==> src/rtl/pwm_reg_pkg.sv <==
// pwm_reg_pkg: register map, response codes and byte-strobe merge shared by the PWM peripheral
package pwm_reg_pkg;
  localparam logic [7:0] REG_CTRL   = 8'h00;
  localparam logic [7:0] REG_PERIOD = 8'h04;
  localparam logic [7:0] REG_DUTY   = 8'h08;
  localparam logic [7:0] REG_COUNT  = 8'h0C;
  localparam logic [7:0] REG_ID     = 8'h10;
  localparam logic [1:0] RESP_OKAY   = 2'b00;
  localparam logic [1:0] RESP_SLVERR = 2'b10;
  localparam int CTRL_EN_BIT = 0;
  function automatic logic [31:0] apply_strb(input logic [31:0] old, input logic [31:0] data, input logic [3:0] strb);
    logic [31:0] r;
    for (int i = 0; i < 4; i++) r[8*i+:8] = strb[i] ? data[8*i+:8] : old[8*i+:8];
    return r;
  endfunction
endpackage

==> src/rtl/pwm_core.sv <==
// pwm_core: period counter with shadowed period/duty and registered compare output
module pwm_core #(
  parameter logic [31:0] RESET_PERIOD = 32'd1000,
  parameter logic [31:0] RESET_DUTY   = 32'd500
) (
  input  logic        clk,
  input  logic        rst,
  input  logic        enable,
  input  logic [31:0] period,
  input  logic [31:0] duty,
  output logic        pwm_out,
  output logic [31:0] count
);
  logic [31:0] count_q, count_d, shadow_period_q, shadow_period_d, shadow_duty_q, shadow_duty_d;
  logic        pwm_q, pwm_d, wrap;
  // a zero period or a disabled core behaves as a permanent wrap so shadows keep tracking the registers
  always_comb begin
    wrap            = !enable || shadow_period_q == '0 || count_q == shadow_period_q - 32'd1;
    shadow_period_d = wrap ? period : shadow_period_q;
    shadow_duty_d   = wrap ? duty : shadow_duty_q;
    count_d         = wrap ? '0 : count_q + 32'd1;
    pwm_d           = enable && shadow_period_q != '0 && count_q < shadow_duty_q;
  end
  // state registers
  always_ff @(posedge clk) begin
    if (rst) begin
      count_q         <= '0;
      shadow_period_q <= RESET_PERIOD;
      shadow_duty_q   <= RESET_DUTY;
      pwm_q           <= 1'b0;
    end else begin
      count_q         <= count_d;
      shadow_period_q <= shadow_period_d;
      shadow_duty_q   <= shadow_duty_d;
      pwm_q           <= pwm_d;
    end
  end
  assign pwm_out = pwm_q;
  assign count   = count_q;
endmodule

==> src/rtl/pwm_reg.sv <==
// pwm_reg: AXI-lite register block driving one PWM output
module pwm_reg
  import pwm_reg_pkg::*;
#(
  parameter logic [31:0] RESET_PERIOD = 32'd1000,
  parameter logic [31:0] RESET_DUTY   = 32'd500,
  parameter logic [31:0] ID_VALUE     = 32'h5057_4d31
) (
  input  logic        clk,
  input  logic        rst,
  output logic        pwm_out,
  input  logic [7:0]  s_axil_awaddr,
  input  logic        s_axil_awvalid,
  output logic        s_axil_awready,
  input  logic [31:0] s_axil_wdata,
  input  logic [3:0]  s_axil_wstrb,
  input  logic        s_axil_wvalid,
  output logic        s_axil_wready,
  output logic [1:0]  s_axil_bresp,
  output logic        s_axil_bvalid,
  input  logic        s_axil_bready,
  input  logic [7:0]  s_axil_araddr,
  input  logic        s_axil_arvalid,
  output logic        s_axil_arready,
  output logic [31:0] s_axil_rdata,
  output logic [1:0]  s_axil_rresp,
  output logic        s_axil_rvalid,
  input  logic        s_axil_rready
);
  logic        en_q, en_d, bvalid_q, bvalid_d, rvalid_q, rvalid_d;
  logic [31:0] period_q, period_d, duty_q, duty_d, rdata_q, rdata_d, rd_word, count;
  logic [1:0]  bresp_q, bresp_d, rresp_q, rresp_d;
  logic [7:0]  wa, ra;
  logic        wr_acc, rd_acc, wr_ok, rd_ok;
  // address decode, register updates and response capture
  always_comb begin
    wa       = s_axil_awaddr & 8'hFC;
    ra       = s_axil_araddr & 8'hFC;
    wr_acc   = s_axil_awvalid && s_axil_wvalid && !bvalid_q;
    rd_acc   = s_axil_arvalid && !rvalid_q;
    wr_ok    = wa == REG_CTRL || wa == REG_PERIOD || wa == REG_DUTY;
    rd_ok    = wr_ok_r(ra);
    en_d     = (wr_acc && wa == REG_CTRL && s_axil_wstrb[CTRL_EN_BIT/8]) ? s_axil_wdata[CTRL_EN_BIT] : en_q;
    period_d = (wr_acc && wa == REG_PERIOD) ? apply_strb(period_q, s_axil_wdata, s_axil_wstrb) : period_q;
    duty_d   = (wr_acc && wa == REG_DUTY) ? apply_strb(duty_q, s_axil_wdata, s_axil_wstrb) : duty_q;
    bvalid_d = wr_acc || (bvalid_q && !s_axil_bready);
    bresp_d  = wr_acc ? (wr_ok ? RESP_OKAY : RESP_SLVERR) : bresp_q;
    rd_word  = ra == REG_CTRL   ? 32'(en_q) << CTRL_EN_BIT :
               ra == REG_PERIOD ? period_q :
               ra == REG_DUTY   ? duty_q :
               ra == REG_COUNT  ? count :
               ra == REG_ID     ? ID_VALUE : '0;
    rdata_d  = rd_acc ? rd_word : rdata_q;
    rresp_d  = rd_acc ? (rd_ok ? RESP_OKAY : RESP_SLVERR) : rresp_q;
    rvalid_d = rd_acc || (rvalid_q && !s_axil_rready);
  end
  function automatic logic wr_ok_r(input logic [7:0] a);
    return a == REG_CTRL || a == REG_PERIOD || a == REG_DUTY || a == REG_COUNT || a == REG_ID;
  endfunction
  // state registers
  always_ff @(posedge clk) begin
    if (rst) begin
      en_q     <= 1'b0;
      period_q <= RESET_PERIOD;
      duty_q   <= RESET_DUTY;
      bvalid_q <= 1'b0;
      bresp_q  <= RESP_OKAY;
      rvalid_q <= 1'b0;
      rresp_q  <= RESP_OKAY;
      rdata_q  <= '0;
    end else begin
      en_q     <= en_d;
      period_q <= period_d;
      duty_q   <= duty_d;
      bvalid_q <= bvalid_d;
      bresp_q  <= bresp_d;
      rvalid_q <= rvalid_d;
      rresp_q  <= rresp_d;
      rdata_q  <= rdata_d;
    end
  end
  pwm_core #(.RESET_PERIOD(RESET_PERIOD), .RESET_DUTY(RESET_DUTY)) u_core (
    .clk(clk), .rst(rst), .enable(en_q), .period(period_q), .duty(duty_q),
    .pwm_out(pwm_out), .count(count)
  );
  assign s_axil_awready = wr_acc;
  assign s_axil_wready  = wr_acc;
  assign s_axil_bvalid  = bvalid_q;
  assign s_axil_bresp   = bresp_q;
  assign s_axil_arready = !rvalid_q;
  assign s_axil_rvalid  = rvalid_q;
  assign s_axil_rresp   = rresp_q;
  assign s_axil_rdata   = rdata_q;
endmodule

==> config.mk <==
export PLATFORM = asap7
export DESIGN_NAME = pwm_reg
export DESIGN_NICKNAME = d
export VERILOG_FILES = /design/src/rtl/pwm_reg_pkg.sv /design/src/rtl/pwm_core.sv /design/src/rtl/pwm_reg.sv
export SDC_FILE = /design/constraint.sdc
export NUM_CORES = 1
export LEC_CHECK = 0
export ABC_AREA = 1
export BUFFER_PORTS_ARGS = -buffer_cell BUFx2_ASAP7_75t_R
export CORE_MARGIN = 1.5
export CORE_UTILIZATION = 51
export CORNER = TC
export DETAILED_ROUTE_END_ITERATION = 8
export PLACE_DENSITY = 0.71
export SKIP_CTS_REPAIR_TIMING = 1
export SLEW_MARGIN = 20
export SYNTH_ARGS = -nofsm -noshare
export SYNTH_HDL_FRONTEND = slang
export SYNTH_SLANG_ARGS = --single-unit
==> constraint.sdc <==
# times in ps, capacitances in fF
create_clock -name clk -period 890 [get_ports clk]
set_input_delay 44.5 -clock clk [delete_from_list [all_inputs] [get_ports clk]]
set_output_delay 44.5 -clock clk [all_outputs]
set_load 1 [all_outputs]
==> impl_metrics.ini, run 1 <==
[global_route]
grt_pass1_wl_mm = 5.37
grt_pass1_vias = 9978
overflow = 0
grt_max_degree = 123
grt_usage = 0.0915

[clocking]
cts_sinks = 198
cts-root-buf = BUFx4
cts_buffers = 17
cts_buffer_depth = 2
insertion_delay_ps = 88
cts_tree = built
cts.clk_slew.worst_paths_ps = 21
cts.htree.levels = 4

[floorplanning]
rows = 67
design.core.area_um2 = 331
io_pins = 101
initial_core_util = 0.519
die_w_um = 21.4
dieHeight_um = 21.4
dieArea_um2 = 456

[drt]
postRouteAntennaNets = 0
routed_via_density = 7.07
m3_wirelength_mm = 1.58
drcViolationCount = 0
wire_per_inst_um = 2.19
first_pass_iters = 4
vias = 11400
wl_m4_um = 288
wl_m2_mm = 1.59
drt_iter0_markers = 251
routed_wl_mm = 3.52

[synthesis]
synthAdderAreaFrac = 0.00382
ys_seq_area_frac = 0.336
synthCells = 1364
yosysWarnings = 1
synth-compound-area-share = 0.215
yosys-top-cells-area = DFFHQNx1, NAND2x1, NOR2x1
synthSimpleGateAreaFrac = 0.276
syn_area_um2 = 172
synth_cell_types = 37
synthXorXnorAreaFrac = 0.0730
synth_top_area_frac = 0.336
synth_top_area_cell = DFFHQNx1
ys_ff_latch = 198
synth_area_per_cell_um2 = 0.126
synth_comb_area_leader = simple AND/OR/NAND/NOR gates

[cells_and_area]
n_antenna_cell = 0
area_growth_pct = 8.46
drive_above_1_share = 0.333
fin_nets = 1522
layoutNonFillerInstCount = 1610
design_area_um2 = 186

[critical_path]
end_kind = register
crit_chain = NAND2x2 > NOR2x2 > NAND2x2 > NOR2x2 > NAND2x2 > NOR2x1 > AOI21x1 > BUFx3 > OAI21x1 > BUFx6f > BUFx24 > BUFx24 > AND2x2 > NOR2x1
critical_path_class = register to register
cpMostUsedCell = NAND2x2
cp_slowest_cell = DFFHQNx1
worstPathRequired_ps = 962
critPathArrivalTime_ps = 633
start_kind = register
worstPathMaxFanout = 59
critPathMaxStageDelay_ps = 74

[place]
gp_congestion = 0.547
dp_cells = 1529
io_buffers = 94
dpl_cell_area_um2 = 176
dpl.hpwl_mm = 2.58

[sta]
period_needed_ps = 561
clock-skew-final_ps = 6.53
hold_violations = 0
min_period_over_period = 0.630
rsz0062_at_grt = no
whs_ps = 5.24
final-setup-viol-count = 0
tns_ps = 0
slew_headroom = 0.265
worst_pin_slew_ps = 235
slew_viol_final = 0
fmax_mhz = 1780

[run]
maxCapViolations = 0

[pwr]
fin_total_pwr_uw = 528
power.leakage_nw = 183
vdd_drop_max_mv = 1.43
power_density_mw_per_mm2 = 2830

[worst_hold_path]
hold_path.class = input port to register

[outcome]
status = complete, no violations
## Yosys cell counts (all sizes together)
master,number
AND2,81
AND3,24
AND4,31
AND5,4
AO21,59
AO22,7
AO221,7
AOI21,33
AOI211,1
AOI22,3
AOI221,18
BUF,71
DFFHQN,198
INV,209
MAJ,5
NAND2,149
NAND3,22
NOR2,145
NOR3,12
OA21,66
OA211,45
OA22,6
OAI21,72
OAI22,3
OR3,14
TIELO,1
XNOR2,23
XOR2,55
## through the flow
step	util	worst slack, ps
floorplan	-	482
global placement	0.532	370
detailed placement	0.532	368
CTS	0.548	369
global route	0.563	302
finish	0.563	329
## per-layer routing
| metal | GRT usage | part of all wire |
|---|---|---|
| M7 | 0 | 0 |
| M6 | 0 | 0 |
| M5 | 0.0187 | 0.020 |
| M4 | 0.0261 | 0.082 |
| M3 | 0.165 | 0.45 |
| M2 | 0.237 | 0.45 |
## layout make-up
| cell class | count | area, um2 |
|---|---|---|
| fillers | 1686 | 145 |
| multi-input cells | 885 | 97.5 |
| flip-flops and latches | 198 | 57.7 |
| repair buffers | 150 | 12.5 |
| inverters | 209 | 9.19 |
| clock buffers | 25 | 4.80 |
| well taps | 134 | 3.91 |
| clock inverters | 7 | 0.656 |
| tie cells | 2 | 0.0875 |
## worst max-delay path, delay by kind of cell, from the launching register on
kind	cells	cell delay [ps]
AOI/OAI and AO/OA	2	45
and+or+nand+nor	8	194
DFF	1	74
buffers and inverters	4	168
## cells in the final DEF, fill, tap and decap left out, types with 23 or more instances in the layout
master and instances:
AND2x2 71, AND4x1 31, AO21x1 59, AOI21x1 33, BUFx2 141, DFFHQNx1 198
INVx1 208, NAND2x1 137, NOR2x1 130, OA211x2 45, OA21x2 66, OAI21x1 72
XNOR2x2 23, XOR2x2 53
## flip-flops by register name, indices dropped and copies added (netlist names)
| name | flops |
|---|---|
| duty_q | 32 |
| period_q | 32 |
| s_axil_rdata | 32 |
| u_core.count | 32 |
| u_core.shadow_duty_q | 32 |
| u_core.shadow_period_q | 32 |
| en_q | 1 |
| s_axil_bresp | 1 |
| s_axil_bvalid | 1 |
| s_axil_rresp | 1 |
| s_axil_rvalid | 1 |
| u_core.pwm_out | 1 |
## where the power goes
| part | switching, mW | leakage [nW] | total (mW) | internal (mW) |
|---|---|---|---|---|
| clock | 0.0990 | 7.87 | 0.213 | 0.114 |
| sequential | 0.00236 | 43.3 | 0.270 | 0.267 |
| combinational | 0.0226 | 131 | 0.0448 | 0.0220 |
| total | 0.124 | 183 | 0.528 | 0.404 |
## final timing paths
kind                        startpoint                        to  slack [ps]  depth (start not counted)
min                   s_axil_wdata[31]                duty_q[31]           5                          3
max          u_core.shadow_period_q[1]  u_core.shadow_duty_q[19]         329                         14
max reg2reg  u_core.shadow_period_q[1]  u_core.shadow_duty_q[19]         329                         14
min reg2reg                  duty_q[0]                 duty_q[0]          56                          1
## logic make-up (layout without fill, tap and decap cells)
| logic type | Yosys count | after routing |
|---|---|---|
| xor+xnor | 78 | 78 |
| buf+inv | 280 | 391 |
| simple gates | 482 | 482 |
| compound gates | 320 | 320 |
| other cells | 1 | 2 |
| flops | 198 | 198 |
| fa+ha+maj | 5 | 5 |
No activity file was read; power rests on OpenSTA's default activity.
==> run 2: changes to the inputs <==
--- a/config.mk
+++ b/config.mk
@@ -11,7 +11,7 @@
 export CORE_UTILIZATION = 51
 export CORNER = TC
 export DETAILED_ROUTE_END_ITERATION = 8
-export PLACE_DENSITY = 0.71
+export PLACE_DENSITY = 0.74
 export SKIP_CTS_REPAIR_TIMING = 1
 export SLEW_MARGIN = 20
 export SYNTH_ARGS = -nofsm -noshare
==> constraint.sdc (replaced) <==
# times in ps, capacitances in fF
create_clock -name clk -period 453 [get_ports clk]
set_input_delay 22.65 -clock clk [delete_from_list [all_inputs] [get_ports clk]]
set_output_delay 22.65 -clock clk [all_outputs]
set_load 1 [all_outputs]
==> run 2 against run 1 <==
Effect of this change: cell area is 4.1% higher; clock power up 110%; worst setup slack lost 330 ps; register-to-register slack worse by 330 ps; count of clock-buffer cells in the layout decreased by 1; non-clock buffer count up 90; wire length grew 1.4%; critical path depth stayed put; total power grew 100%; via count rose by 3.6%; highest routed layer is now M6.
==> impl_metrics.ini, run 2 (same netlist as run 1, synthesis figures left out) <==
[drt]
wire_per_inst_um = 2.10
routed_via_density = 6.95
drcViolationCount = 0
vias = 11800
first_pass_iters = 4
drt_iter0_markers = 255
postRouteAntennaNets = 0
routed_wl_mm = 3.57

[sta]
slew_headroom = 0.332
hold_violations = 0
min_period_over_period = 0.992
rsz0062_at_grt = no
tns_ps = 0
clock-skew-final_ps = 6.02
fmax_mhz = 2230
slew_viol_final = 0
final-setup-viol-count = 0
period_needed_ps = 449
worst_pin_slew_ps = 214

[critical_path]
critPathTopFamily = simple AND/OR/NAND/NOR gates
ff2ff_setup_slack_ps = 4
worstPathRequired_ps = 524
cp_num_buf_inv = 1
endpoint = u_core.shadow_duty_q[12]
end_kind = register
timing.rr.start = u_core.shadow_period_q[8]
start_kind = register
cp-startpoint = u_core.shadow_period_q[8]
worstPathMaxFanout = 61
critical_path_class = register to register
cp_num_cells = 14
critPathMaxStageDelay_ps = 71
timing.rr.end = u_core.shadow_duty_q[12]
crit_chain = NAND2x1 > NOR2x1 > NAND2x1 > NOR2x2 > NAND3x1 > XOR2x1 > NOR2x1 > NAND2x1 > NOR2x1 > NAND2x1 > OAI21x1 > BUFx24 > AND2x2 > NOR2x1
cp_slowest_cell = DFFHQNx1
r2r_cells = 14
critPathArrivalTime_ps = 521

[global_route]
grt_pass1_wl_mm = 5.40
overflow = 0
grt_max_degree = 62
grt_pass1_vias = 10200
grt_usage = 0.0915

[cells_and_area]
n_antenna_cell = 0
area_growth_pct = 12.9
fillers = 1625
multiInputGateArea_um2 = 97.8
drive_above_1_share = 0.373
design_area_um2 = 194
seqCellArea_um2 = 57.8
mostFrequentLayoutCells = INVx1, BUFx2, DFFHQNx1, NAND2x1, NOR2x1
final_common_cell = INVx1
fin_nets = 1612

[clocking]
cts_tree = built
cts_buffer_depth = 2
cts-root-buf = BUFx4
cts.htree.levels = 4
cts_sinks = 198
insertion_delay_ps = 87
cts.clk_slew.worst_paths_ps = 18
cts_buffers = 17

[outcome]
status = complete, no violations

[floorplanning]
rows = 67
dieArea_um2 = 456
io_pins = 101
dieHeight_um = 21.4
design.core.area_um2 = 331
die_w_um = 21.4
initial_core_util = 0.519

[worst_hold_path]
hold_path.class = input port to register
hold_path_startpoint = s_axil_wdata[12]

[pwr]
vdd_drop_max_mv = 2.98
power_density_mw_per_mm2 = 5560
power.leakage_nw = 196

[place]
io_buffers = 94
dpl_cell_area_um2 = 178
dpl.hpwl_mm = 2.59
gp_congestion = 0.567

[run]
maxCapViolations = 0
run 2: tightest hold or removal path, stage by stage:
cell and delay (ps):
BUFx2 15, BUFx2 17, BUFx2 18, OA211x2 30
run 2: layer usage:
layer / wire length (um) / up-vias / global-route usage
M6: 2 / 0 / 0
M7: 0 / - / 0
M2: 1500 / 6374 / 0.230
M1: - / 4779 / -
M3: 1680 / 576 / 0.172
M5: 62 / 3 / 0.0172
M4: 322 / 65 / 0.0264
run 2: final cells by class:
cell class                      instances  share of cell area
Timing Repair Buffer                  240              0.0991
Tap cell                              134              0.0201
Sequential cell                       198               0.298
Clock inverter                          6             0.00293
Tie cell                                2            0.000451
Clock buffer                           24              0.0282
Multi-Input combinational cell        885               0.504
Inverter                              209              0.0474
run 2: per-stage QoR:
stage	std cells	hold WS, ps	utilization	setup WS [ps]	power (mW)
floorplan	1365	29.7	-	45.4	0.607
global placement	1546	51.4	0.538	25.1	0.629
detailed placement	1546	51.9	0.538	19.8	0.629
CTS	1576	-43.2	0.557	20.9	1.07
global route	1698	-0.0170	0.586	0.520	1.10
finish	1698	3.40	0.586	3.65	1.08
run 2: worst min-delay path by stage:
stage                        to  cells past startpoint
floorplan            duty_q[14]                      2
global placement    period_q[2]                      2
detailed placement  period_q[2]                      2
CTS                 period_q[2]                      2
global route         duty_q[16]                      4
finish               duty_q[12]                      4
run 2: report_power, final:
part / internal [mW] / switching (mW) / leakage, nW / total (mW)
sequential: 0.526 / 0.00449 / 43.4 / 0.530
combinational: 0.0463 / 0.0461 / 144 / 0.0925
clock: 0.263 / 0.193 / 9.03 / 0.456
